<file path="src/rtl/i2c_master_if.sv">
// i2c_master_if: host request/result and pad drive/sense signals of the I2C master
interface i2c_master_if;
  logic       start;
  logic [6:0] addr;
  logic       rw;
  logic [7:0] wdata;
  logic       sda_i;
  logic       scl_o;
  logic       sda_o;
  logic       busy;
  logic       done;
  logic [7:0] rdata;
  logic       ack_err;
  modport master(input start, addr, rw, wdata, sda_i, output scl_o, sda_o, busy, done, rdata, ack_err);
  modport slave(output start, addr, rw, wdata, sda_i, input scl_o, sda_o, busy, done, rdata, ack_err);
endinterface

</file>
<file path="src/rtl/i2c_master_ctrl.sv">
// i2c_master_ctrl: single-byte single-master I2C transaction engine with open-drain SCL/SDA drive
module i2c_master_ctrl #(
  parameter int CLK_DIV = 250
) (
  input logic clk,
  input logic reset_n,
  i2c_master_if.master bus
);
  localparam int CW = $clog2(CLK_DIV);
  typedef enum logic [2:0] {IDLE, START, ADDR, ADDR_ACK, DATA_WR, DATA_RD, DATA_ACK, STOP} state_t;
  state_t state, state_n;
  logic [CW-1:0] cnt;
  logic [1:0] q;
  logic [2:0] bit_idx;
  logic [7:0] sh, wdata_r, rdata;
  logic rw_r, samp, ack_err, done;
  logic qend, sample, bend, accept, in_bits;
  assign qend = state != IDLE && cnt == CW'(CLK_DIV - 1);
  assign sample = qend && q == 2'd1;
  assign bend = qend && q == 2'd3;
  assign accept = state == IDLE && bus.start;
  assign in_bits = state inside {ADDR, DATA_WR, DATA_RD};
  // state register; reset drops straight back to IDLE with both lines released
  always_ff @(posedge clk or negedge reset_n) begin
    if (!reset_n) state <= IDLE;
    else state <= state_n;
  end
  // next state: request acceptance in IDLE, otherwise advance only at bit-period ends
  always_comb begin
    state_n = state;
    if (accept) state_n = START;
    else if (bend)
      case (state)
        START:            state_n = ADDR;
        ADDR:             state_n = bit_idx == 3'd7 ? ADDR_ACK : ADDR;
        ADDR_ACK:         state_n = samp ? STOP : rw_r ? DATA_RD : DATA_WR;
        DATA_WR, DATA_RD: state_n = bit_idx == 3'd7 ? DATA_ACK : state;
        DATA_ACK:         state_n = STOP;
        STOP:             state_n = IDLE;
        default:          state_n = state;
      endcase
  end
  // quarter timebase, bit shifter, SDA sampling and result registers
  always_ff @(posedge clk or negedge reset_n) begin
    if (!reset_n) begin
      cnt <= '0;
      q <= 2'd0;
      bit_idx <= 3'd0;
      sh <= 8'd0;
      wdata_r <= 8'd0;
      rw_r <= 1'b0;
      samp <= 1'b0;
      rdata <= 8'd0;
      ack_err <= 1'b0;
      done <= 1'b0;
    end else begin
      done <= bend && state == STOP;
      if (accept) begin
        cnt <= '0;
        q <= 2'd0;
        bit_idx <= 3'd0;
        sh <= {bus.addr, bus.rw};
        rw_r <= bus.rw;
        wdata_r <= bus.wdata;
        ack_err <= 1'b0;
      end else if (state != IDLE) begin
        cnt <= qend ? '0 : cnt + 1'b1;
        if (qend) q <= q + 2'd1;
        if (sample) begin
          samp <= bus.sda_i;
          if (state == DATA_RD) sh <= {sh[6:0], bus.sda_i};
        end
        if (bend) begin
          bit_idx <= in_bits ? bit_idx + 3'd1 : 3'd0;
          if (state == ADDR || state == DATA_WR) sh <= {sh[6:0], 1'b0};
          if (state == ADDR_ACK) sh <= wdata_r;
          if (samp && (state == ADDR_ACK || (state == DATA_ACK && !rw_r))) ack_err <= 1'b1;
          if (state == DATA_ACK && rw_r) rdata <= sh;
        end
      end
    end
  end
  // line drive: START/STOP hold SCL high around the SDA edge; data slots pulse SCL in Q1-Q2
  always_comb begin
    bus.scl_o = (state == IDLE || state == START) ? 1'b1 : state == STOP ? |q : q[0] ^ q[1];
    bus.sda_o = state == START ? !q[1] : state == STOP ? q[1] : (state == ADDR || state == DATA_WR) ? sh[7] : 1'b1;
  end
  assign bus.busy = state != IDLE;
  assign bus.done = done;
  assign bus.rdata = rdata;
  assign bus.ack_err = ack_err;
endmodule

</file>
<file path="src/flat_wrapper.sv">
// flat-port wrapper written by rule: the top's interface ports become plain ports
module i2c_master_ctrl_flat 
#(
  parameter int CLK_DIV = 250
)
  (clk, reset_n, bus_start, bus_addr, bus_rw, bus_wdata, bus_sda_i, bus_scl_o, bus_sda_o, bus_busy, bus_done, bus_rdata, bus_ack_err);
  i2c_master_if bus_i ();
  input logic clk;
  input logic reset_n;
  input wire logic [$bits(bus_i.start)-1:0] bus_start;
  input wire logic [$bits(bus_i.addr)-1:0] bus_addr;
  input wire logic [$bits(bus_i.rw)-1:0] bus_rw;
  input wire logic [$bits(bus_i.wdata)-1:0] bus_wdata;
  input wire logic [$bits(bus_i.sda_i)-1:0] bus_sda_i;
  output wire logic [$bits(bus_i.scl_o)-1:0] bus_scl_o;
  output wire logic [$bits(bus_i.sda_o)-1:0] bus_sda_o;
  output wire logic [$bits(bus_i.busy)-1:0] bus_busy;
  output wire logic [$bits(bus_i.done)-1:0] bus_done;
  output wire logic [$bits(bus_i.rdata)-1:0] bus_rdata;
  output wire logic [$bits(bus_i.ack_err)-1:0] bus_ack_err;
  assign bus_i.start = bus_start;
  assign bus_i.addr = bus_addr;
  assign bus_i.rw = bus_rw;
  assign bus_i.wdata = bus_wdata;
  assign bus_i.sda_i = bus_sda_i;
  assign bus_scl_o = bus_i.scl_o;
  assign bus_sda_o = bus_i.sda_o;
  assign bus_busy = bus_i.busy;
  assign bus_done = bus_i.done;
  assign bus_rdata = bus_i.rdata;
  assign bus_ack_err = bus_i.ack_err;
  i2c_master_ctrl #(.CLK_DIV(CLK_DIV)) u_core (.clk(clk), .reset_n(reset_n), .bus(bus_i));
endmodule
</file>
<file path="config.mk">
export PLATFORM = asap7
export DESIGN_NAME = i2c_master_ctrl_flat
export DESIGN_NICKNAME = d
export VERILOG_FILES = /design/src/rtl/i2c_master_if.sv /design/src/rtl/i2c_master_ctrl.sv /design/src/flat_wrapper.sv
export SDC_FILE = /design/constraint.sdc
export NUM_CORES = 1
export LEC_CHECK = 0
export BUFFER_PORTS_ARGS = -buffer_cell BUFx2_ASAP7_75t_R
export CAP_MARGIN = 20
export CORE_UTILIZATION = 30
export CORNER = TC
export DETAILED_ROUTE_END_ITERATION = 8
export MAX_ROUTING_LAYER = M5
export PLACE_DENSITY = 0.54
export SLEW_MARGIN = 40
export SYNTH_ARGS = -nofsm -noshare
export SYNTH_HDL_FRONTEND = slang
export SYNTH_SLANG_ARGS = --single-unit
</file>
<file path="constraint.sdc">
# times in ps, capacitances in fF
create_clock -name clk -period 310 [get_ports clk]
set_input_delay 31 -clock clk [delete_from_list [all_inputs] [get_ports clk]]
set_output_delay 31 -clock clk [all_outputs]
set_load 10 [all_outputs]
</file>
==> impl_metrics.csv, run 1 <==
group,metric,value,unit
sta,worstMarginPinSlew,89.79,ps
min_path,hp-start,"bus_wdata[3]",
worst_setup_path,end_kind,"register",
power,comb_power_share,44.9,%
power,pwr_density_cell,12750,nW/um^2
power,power,0.0006557,W
placed_design,portBuffers,32,
detailed_routing,drt_iter0_drc,67,
grt,grt_pass1_wl,1480,um
worst_setup_path,required,364,ps
placed_design,routabilityCongestion,0.5817,
placed_design,place_ws,7.009,ps
yosys,synth_largest_area_cell,"DFFASRHQNx1",
worst_setup_path,r2r-end,"u_core.sh[4]",
floorplanning,core_area,131.0,sq um
power,p_int,0.0003995,W
placed_design,dp_hpwl,703.1,um
grt,grt_start_max_net_pins,19,
worst_setup_path,cp_max_fo,8,
yosys,synth_area,40.29,sq um
sta,relSlewSlack,71.94,%
sta,fin_crit_sh,98.62,%
grt,gr-usage-all-layers,8.522,%
detailed_routing,wirelength,963,um
min_path,whs_path_depth,3,
yosys,yosys_warnings,1,
yosys,synth_flop_cell,"DFFASRHQNx1",
power,swShare,39.06,%
detailed_routing,wl_m4,65,um
detailed_routing,drtAntennaViolNets,0,
layout,fillers,681,
yosys,ys_types,39,
clock_tree,clk_path_buf_depth,2,
flow_run,drv_cap,0,
detailed_routing,drc,0,
power,power_leakage,40.69,nW
sta,hold_violations,0,
floorplanning,fp.dieW,13.59,um
detailed_routing,vias,3279,
yosys,synth.yosys.seq_area_share,41.40,%
power,seqPwrFrac,36.3,%
layout,final_nets,426,
layout,final_common_cell,"BUFx2",
yosys,async_flop_share,100.0,%
layout,antenna_cells,0,
layout,drive_above_1_share,35.63,%
worst_setup_path,rr_startpoint,"u_core.cnt[3]",
clock_tree,clock_sinks,44,
yosys,synth_area_leaders,"DFFASRHQNx1 (41%), AO21x1 (6.1%), OA21x2 (5.6%)",
sta,drv_slew,0,
outcome,outcome,"completed",
min_path,hold_class,"input port to register",
min_path,hold_path_end,"u_core.wdata_r[3]",
sta,fin_ws,4.287,ps
yosys,avgSynthCellArea,0.1384,sq um
floorplanning,rows,42,
detailed_routing,wl_m3,454,um
clock_tree,clock_latency,60,ps
power,vdd_drop_max,0.002849,V
detailed_routing,dr.pass1.iters,4,
detailed_routing,m2_length,415,um
floorplanning,die_area,184.6,sq um
sta,fin_setup_tns,0,ps
floorplanning,initial_core_util,30.74,%
clock_tree,clkTransAtPathRegs,27,ps
worst_setup_path,ff2ff_setup_slack,4,ps
layout,mostFrequentLayoutCells,"BUFx2 (45), DFFASRHQNx1 (44), TIEHIx1 (44)",
clock_tree,cts_max_level,2,
worst_setup_path,critical_path_class,"register to register",
sta,final-setup-viol-count,0,
worst_setup_path,reg2reg_depth,6,
clock_tree,cts_tree,"done",
layout,area_growth,27.69,%
floorplanning,ios,33,
clock_tree,root_buffer,"BUFx4",
worst_setup_path,crit_arrival,360,ps
grt,first_global_vias,2839,
sta,fmax,3271,MHz
sta,hold_ws,4.428,ps
floorplanning,die_height,13.59,um
detailed_routing,via_per_inst,6.678,
grt,globalRouteOverflowTotal,0,
power,p_sw,0.0002561,W
yosys,synth_top_area_share,41.40,%
clock_tree,cts_buffers,5,
power,clkPwrFrac,18.8,%
yosys,ys_seq_elements,44,
sta,rsz0062_at_grt,"true",
worst_setup_path,start_kind,"register",
yosys,synth_cells,291,
detailed_routing,routedWlPerCell,1.961,um
sta,final.min_clock_period,305.7,ps
sta,fin_worst_skew,4.783,ps
[synth_stat cells, drive strengths merged, types with 2 or more instances]
library cell / count
AND2: 13
AND5: 2
OA21: 22
AO32: 6
NOR3: 2
AOI21: 5
AND3: 12
AOI22: 5
OR4: 7
NAND2: 18
INV: 30
AO21: 28
NOR2: 11
AO22: 2
BUF: 17
OR3: 24
DFFASRHQN: 44
OR2: 5
AND4: 3
OR5: 2
OA31: 2
OAI21: 14
XOR2: 2
AO221: 9
[per-stage QoR]
step / instances / cell area, sq um / utilization [%]
after global placement: 456 / 47.62 / 36.34
after detailed placement: 458 / 48.00 / 36.63
after global routing: 491 / 51.44 / 39.25
after CTS: 480 / 50.23 / 38.33
after floorplan: 334 / 42.17 / -
final: 491 / 51.44 / 39.25
[worst max-delay path, cell delays in order (launching register included)]
cell	delay, ps
DFFASRHQNx1	65
OR4x2	57
OR5x1	64
BUFx6f	29
AND2x4	25
AO221x1	29
AO32x1	30
[worst max-delay path by stage]
| stage | startpoint | endpoint | slack [ps] | cells past startpoint |
|---|---|---|---|---|
| finish | u_core.cnt[3] | u_core.sh[4] | 4 | 6 |
| global route | u_core.state[2] | bus_scl_o | -1 | 6 |
| CTS | u_core.state[0] | bus_sda_o | 0.1 | 6 |
| detailed placement | u_core.cnt[6] | u_core.bus.rdata[3] | 7 | 5 |
| global placement | u_core.cnt[6] | u_core.bus.rdata[4] | 11 | 5 |
| floorplan | u_core.cnt[3] | u_core.bus.ack_err | 4 | 6 |
[layout make-up]
| type | count | area, sq um | share of cell area, % |
|---|---|---|---|
| flip-flops and latches | 44 | 16.68 | 32.43 |
| multi-input cells | 199 | 20.85 | 40.53 |
| tie cells | 44 | 1.925 | 3.741 |
| inverters | 30 | 1.341 | 2.608 |
| repair buffers | 82 | 7.100 | 13.80 |
| well taps | 84 | 2.449 | 4.762 |
| clock buffers | 8 | 1.094 | 2.126 |
[cells by family after synthesis]
| group | Yosys count | synth area share, % |
|---|---|---|
| AND/OR/NAND/NOR | 100 | 23.67 |
| AO/OA/AOI/OAI | 96 | 26.71 |
| buffers and inverters | 47 | 6.913 |
| flip-flops | 44 | 41.40 |
| XOR/XNOR | 3 | 1.194 |
| other | 1 | 0.1086 |
[metal layers]
| metal | vias to the layer above | global-route usage (%) | share of wire (%) |
|---|---|---|---|
| M5 | 0 | 2.480 | 2.8 |
| M7 | - | - | 0 |
| M2 | 1875 | 16.09 | 43 |
| M3 | 163 | 12.19 | 47 |
| M1 | 1221 | - | - |
| M4 | 20 | 1.296 | 6.7 |
| M6 | 0 | - | 0 |
[power by group through the flow]
stage	Combinational (W)	Clock, W	Sequential, W
floorplan	0.000229	0	0.000238
global placement	0.000279	0	0.000241
detailed placement	0.000283	0	0.000241
CTS	0.000291	0.000126	0.000237
global route	0.000309	0.000132	0.000241
finish	0.000295	0.000123	0.000238
[sequential cells by signal, indices dropped and copies added, names as in the netlist]
name                cells
u_core.cnt              8
u_core.rw_r             1
u_core.bus.done         1
u_core.bus.ack_err      1
u_core.samp             1
u_core.q                2
u_core.bus.rdata        8
u_core.state            3
u_core.bit_idx          3
u_core.sh               8
u_core.wdata_r          8
[what timing repair did]
| action | in CTS | in global routing |
|---|---|---|
| gates resized for setup | 6 | 9 |
| hold buffers | 13 | 1 |
| cloned | 1 | 1 |
| setup buffers | 0 | 9 |
| setup endpoints to repair | 3 | 16 |
| hold endpoints to repair | 23 | 1 |
| pin swaps | 0 | 3 |
(Power assumes the default switching activity.)
==> inputs of run 2 (changes only) <==
- MAX_ROUTING_LAYER: M5 -> not set
==> run 2 against run 1 <==
Compared with the run above: cell count decreased by 0.20%; hold slack about the same; clock skew fell by 0.28 ps; combinational power is essentially flat; critical path type unchanged; largest cell class unchanged.
==> impl_metrics.csv, run 2 (same netlist as run 1, synthesis figures left out) <==
group,metric,value,unit
worst_setup_path,r2r-end,"u_core.sh[4]",
clock_tree,clock_latency,60,ps
clock_tree,clkTransAtPathRegs,28,ps
detailed_routing,drc,0,
power,power_leakage,40.36,nW
clock_tree,cts_tree,"done",
detailed_routing,vias,3184,
grt,grt.m3_usage,12.21,%
min_path,hold_class,"input port to register",
layout,mostFrequentLayoutCells,"BUFx2 (45), DFFASRHQNx1 (44), TIEHIx1 (44)",
min_path,hp-start,"bus_wdata[0]",
floorplanning,ios,33,
placed_design,portBuffers,32,
sta,fin_crit_sh,98.89,%
floorplanning,fp.dieW,13.59,um
worst_setup_path,crit_arrival,361,ps
floorplanning,rows,42,
sta,relSlewSlack,71.74,%
clock_tree,cts_max_level,2,
placed_design,dp_hpwl,696.3,um
sta,fin_setup_tns,0,ps
grt,grt_start_max_net_pins,19,
worst_setup_path,cp_max_fo,8,
layout,final_common_cell,"BUFx2",
floorplanning,initial_core_util,30.74,%
sta,final-setup-viol-count,0,
layout,area_growth,27.40,%
grt,m2_usage,15.42,%
sta,hold_violations,0,
flow_run,drv_cap,0,
sta,fin_worst_skew,4.498,ps
floorplanning,die_area,184.6,sq um
layout,antenna_cells,0,
placed_design,routabilityCongestion,0.5637,
detailed_routing,routedWlPerCell,1.924,um
grt,globalRoutem4Util,1.736,%
grt,first_global_vias,2796,
detailed_routing,drt_iter0_drc,87,
power,pwr_density_cell,12760,nW/um^2
grt,grt_pass1_wl,1461,um
worst_setup_path,required,364,ps
sta,hold_ws,4.423,ps
grt,gr-usage-all-layers,6.443,%
sta,worstMarginPinSlew,90.44,ps
clock_tree,clock_sinks,44,
sta,drv_slew,0,
clock_tree,clk_path_buf_depth,2,
detailed_routing,dr.pass1.iters,4,
worst_setup_path,end_kind,"register",
worst_setup_path,crit_start,"u_core.cnt[5]",
layout,utilization,39.16,%
layout,fillers,672,
detailed_routing,via_per_inst,6.498,
floorplanning,core_area,131.0,sq um
layout,drive_above_1_share,35.47,%
grt,globalRouteOverflowTotal,0,
detailed_routing,drtAntennaViolNets,0,
detailed_routing,wirelength,943,um
layout,multi_input_area,20.85,sq um
grt,top_usage_layer,"M2",
floorplanning,die_height,13.59,um
layout,regArea,16.68,sq um
layout,final_nets,425,
worst_setup_path,endpoint,"u_core.sh[4]",
power,vdd_drop_max,0.002597,V
sta,fmax,3262,MHz
worst_setup_path,reg2reg_depth,6,
worst_setup_path,ff2ff_setup_slack,3,ps
clock_tree,root_buffer,"BUFx4",
outcome,outcome,"completed",
clock_tree,cts_buffers,5,
sta,final.min_clock_period,306.5,ps
sta,rsz0062_at_grt,"true",
worst_setup_path,start_kind,"register",
worst_setup_path,critical_path_class,"register to register",
worst_setup_path,rr_startpoint,"u_core.cnt[5]",
power,power,0.0006551,W
## run 2: routing by layer
metal,vias to the layer above,wire length [um]
M3,171,446
M5,0,24
M7,-,0
M1,1219,-
M6,0,0
M2,1776,394
M4,18,78
## run 2: critical path, cell delays in order (launching register included)
cell and delay, ps:
DFFASRHQNx1 64, OR4x2 55, OR5x1 65, BUFx6f 30, AND2x4 25, AO221x1 30, AO32x1 30
## run 2: how the worst min path moves through the flow
| stage | to | cells past startpoint |
|---|---|---|
| after detailed placement | u_core.wdata_r[2] | 1 |
| after global placement | u_core.wdata_r[7] | 2 |
| after global routing | u_core.wdata_r[5] | 3 |
| after floorplan | u_core.bit_idx[0] | 0 |
| final | u_core.wdata_r[0] | 3 |
| after CTS | u_core.wdata_r[7] | 3 |
## run 2: timing repair
item,4_1_cts,5_1_grt
hold buffers,13,1
endpoints found under the setup margin,6,16
setup buffers,0,8
pin swaps,0,3
hold endpoints to repair,23,1
resized for setup,5,9
cloned,1,1
## run 2: power by group
group          leakage, nW  internal (W)  total, W  switching [W]
sequential            6.96      0.000190  0.000238      0.0000475
clock                 1.45     0.0000669  0.000123      0.0000561
combinational         32.0      0.000142  0.000295       0.000152
total                 40.4      0.000399  0.000655       0.000256
## run 2: cell type report
cell class	instances	area share [%]
Sequential cell	44	32.50
Tap cell	84	4.773
Multi-Input combinational cell	199	40.63
Inverter	30	2.614
Timing Repair Buffer	81	13.61
Clock buffer	8	2.131
Tie cell	44	3.750
## run 2: metrics by stage
stage               cell area (sq um)  setup slack (ps)  cells
floorplan                       42.17             4.384    334
global placement                47.62             11.21    456
detailed placement              48.00             5.041    458
CTS                             50.21           -0.4866    480
global route                    51.32            -3.097    490
finish                          51.32             3.453    490
==> inputs of run 3 (changes only) <==
- ABC_AREA: not set -> 1
- CTS_BUF_LIST: not set -> BUFx2_ASAP7_75t_R
==> run 3 against run 2 <==
Compared with the run above: the flow now finishes with violations (setup timing); die area increased by 5.0%; cell count increased by 12%; first-iteration DRC count decreased by 57%; global-route usage decreased by 0.68 points; clock-buffer cell count decreased by 3; via count increased by 2.3%; critical endpoint is now bus_scl_o; largest cell class unchanged; highest routed layer unchanged.
==> impl_metrics.csv, run 3 <==
group,metric,value,unit
power,p_int,0.0002844,W
min_path,whs_path_depth,4,
clock_tree,clock_sinks,44,
sta,fin_ws,-3.078,ps
yosys,synth_flop_cell,"DFFASRHQNx1",
yosys,synth.yosys.seq_area_share,39.08,%
worst_setup_path,cp_max_fo,3,
layout,final_common_cell,"BUFx2",
yosys,yosys_warnings,1,
detailed_routing,drt_iter0_drc,37,
worst_setup_path,crit_arrival,282,ps
yosys,synth_top_area_share,39.08,%
floorplanning,rows,43,
worst_setup_path,end_kind,"output pin",
outcome,violations,"setup timing",
power,swShare,41.99,%
detailed_routing,vias,3256,
min_path,hold_path_end,"u_core.sh[0]",
grt,first_global_vias,3022,
worst_setup_path,reg2reg_depth,11,
grt,grt_pass1_wl,1446,um
power,p_sw,0.0002059,W
yosys,synth_largest_area_cell,"DFFASRHQNx1",
yosys,synth.most_common_cell,"DFFASRHQNx1",
sta,fin_crit_sh,101.0,%
min_path,hp-start,"bus_rw",
worst_setup_path,cpMostUsedCell,"INVx2",
clock_tree,clkTransAtPathRegs,41,ps
floorplanning,die_area,193.9,sq um
worst_setup_path,slowest_stage,"DFFASRHQNx1",
yosys,async_flop_share,100.0,%
placed_design,dpl.cell_count,506,
layout,final_cells,548,
outcome,outcome,"finished, violations left",
worst_setup_path,critPathMaxStageDelay,81,ps
sta,drv_slew,0,
power,clkPwrFrac,15.2,%
detailed_routing,via_per_inst,5.942,
floorplanning,fp.dieW,13.93,um
worst_setup_path,r2r-end,"u_core.sh[3]",
worst_setup_path,crit_chain,"INVx2 > NAND2x2 > INVx2 > AND3x1 > OR4x1 > BUFx6f",
power,pwr_density_cell,8870,nW/um^2
min_path,hold_class,"input port to register",
yosys,ys_types,31,
detailed_routing,drtAntennaViolNets,0,
clock_tree,root_buffer,"BUFx2",
placed_design,dp_hpwl,695,um
detailed_routing,wirelength,898,um
grt,globalRouteOverflowTotal,0,
sta,hold_ws,3.623,ps
grt,grt_start_max_net_pins,20,
clock_tree,clock_latency,57,ps
sta,worstMarginPinSlew,64.28,ps
placed_design,portBuffers,32,
yosys,ys_seq_elements,44,
layout,drive_above_1_share,30.09,%
yosys,synth_area_leaders,"DFFASRHQNx1 (39%), NOR2x1 (8.4%), AO21x1 (8.0%)",
sta,hold_violations,0,
yosys,synth_top_cells_by_count,"DFFASRHQNx1 (44), INVx1 (42), NOR2x1 (41)",
placed_design,place_ws,10.46,ps
worst_setup_path,rr_startpoint,"u_core.state[2]",
clock_tree,clk_path_buf_depth,2,
sta,fmax,3194,MHz
worst_setup_path,start_kind,"register",
yosys,synth_area,42.68,sq um
power,vdd_drop_max,0.002589,V
clock_tree,cts_tree,"done",
floorplanning,ios,33,
layout,final_nets,481,
layout,antenna_cells,0,
grt,gr-usage-all-layers,5.763,%
yosys,synth_cells,326,
power,power_leakage,51.05,nW
worst_setup_path,required,279,ps
floorplanning,initial_core_util,30.94,%
clock_tree,cts_max_level,2,
layout,area_growth,29.52,%
power,comb_power_share,46.8,%
detailed_routing,drc,0,
floorplanning,core_area,137.9,sq um
flow_run,drv_cap,0,
detailed_routing,routedWlPerCell,1.639,um
yosys,avgSynthCellArea,0.1309,sq um
sta,relSlewSlack,79.91,%
sta,final.min_clock_period,313.1,ps
clock_tree,cts_buffers,5,
floorplanning,die_height,13.93,um
sta,fin_worst_skew,6.120,ps
sta,final-setup-viol-count,1,
worst_setup_path,critical_path_class,"register to output pin",
placed_design,routabilityCongestion,0.5529,
worst_setup_path,ff2ff_setup_slack,9,ps
sta,rsz0062_at_grt,"true",
power,seqPwrFrac,37.9,%
layout,mostFrequentLayoutCells,"BUFx2 (58), DFFASRHQNx1 (44), TIEHIx1 (44)",
detailed_routing,dr.pass1.iters,2,
## run 3: cell count changes after synthesis, sizes merged, moves of 9 or more
| cell | change |
|---|---|
| AOI21 | +22 |
| NAND2 | +21 |
| AO221 | -9 |
| OA21 | -13 |
| AO21 | +11 |
| NAND3 | +9 |
| NOR2 | +32 |
| INV | +18 |
| OR3 | -20 |
## run 3: area by class of cell
class / instances / area (sq um)
tie: 44 / 1.925
multi-input combinational: 224 / 23.08
inverter: 48 / 2.362
fill: 712 / 82.65
sequential: 44 / 16.68
timing repair buffer: 94 / 8.179
tap: 86 / 2.508
clock buffer: 5 / 0.3645
clock inverter: 3 / 0.1750
## run 3: worst max-delay path by stage
stage,start,end,cells after the start
6_report,u_core.state[2],bus_scl_o,6
5_1_grt,u_core.state[2],bus_scl_o,6
4_1_cts,u_core.state[1],bus_scl_o,7
3_5_place_dp,u_core.state[1],u_core.sh[7],10
3_3_place_gp,u_core.state[1],u_core.sh[7],10
2_1_floorplan,u_core.state[2],u_core.cnt[4],9
## run 3: cells by family after synthesis
| family | after synthesis | synth area share, % |
|---|---|---|
| DFF | 44 | 39.08 |
| other | 1 | 0.1025 |
| buffers and inverters | 57 | 7.277 |
| and+or+nand+nor | 126 | 29.45 |
| AOI/OAI and AO/OA | 98 | 24.09 |
## run 3: per-stage QoR
step,utilization (%),TNS [ps],power [W],cell area (sq um)
finish,40.07,-3.078,0.0004903,55.27
global route,40.07,-21.27,0.0005106,55.27
CTS,39.04,0,0.0004920,53.84
detailed placement,37.27,0,0.0004094,51.41
global placement,36.93,0,0.0004067,50.94
floorplan,-,-1.592,0.0003501,44.57
## run 3: repair_timing
| item | CTS | global route |
|---|---|---|
| resized for setup | 13 | 6 |
| endpoints found under the hold margin | 22 | 7 |
| setup endpoints to repair | 2 | 32 |
| setup buffers | 3 | 7 |
| hold buffers | 17 | 7 |
| pin swaps | 2 | 3 |
## run 3: critical path: cells and delay by family, from the launching register on
kind / cells / cell delay [ps]
flip-flops: 1 / 81
buffers and inverters: 3 / 61
AND/OR/NAND/NOR: 3 / 80
## run 3: layer usage
| metal | wire, um | up-vias | share of wire, % | GRT usage (%) |
|---|---|---|---|---|
| M7 | 0 | - | 0 | 0 |
| M6 | 0 | 0 | 0 | 0 |
| M5 | 18 | 0 | 2.0 | 1.241 |
| M4 | 63 | 20 | 7.0 | 1.682 |
| M3 | 425 | 134 | 47 | 11.01 |
| M2 | 390 | 1815 | 43 | 14.23 |
| M1 | - | 1287 | - | - |
## run 3: power by group through the flow
stage	Combinational, W	Clock, W	Sequential (W)
final	0.000230	0.0000746	0.000186
after detailed placement	0.000217	0	0.000192
after floorplan	0.000154	0	0.000196
after CTS	0.000229	0.0000768	0.000186
after global placement	0.000215	0	0.000192
after global routing	0.000241	0.0000817	0.000188
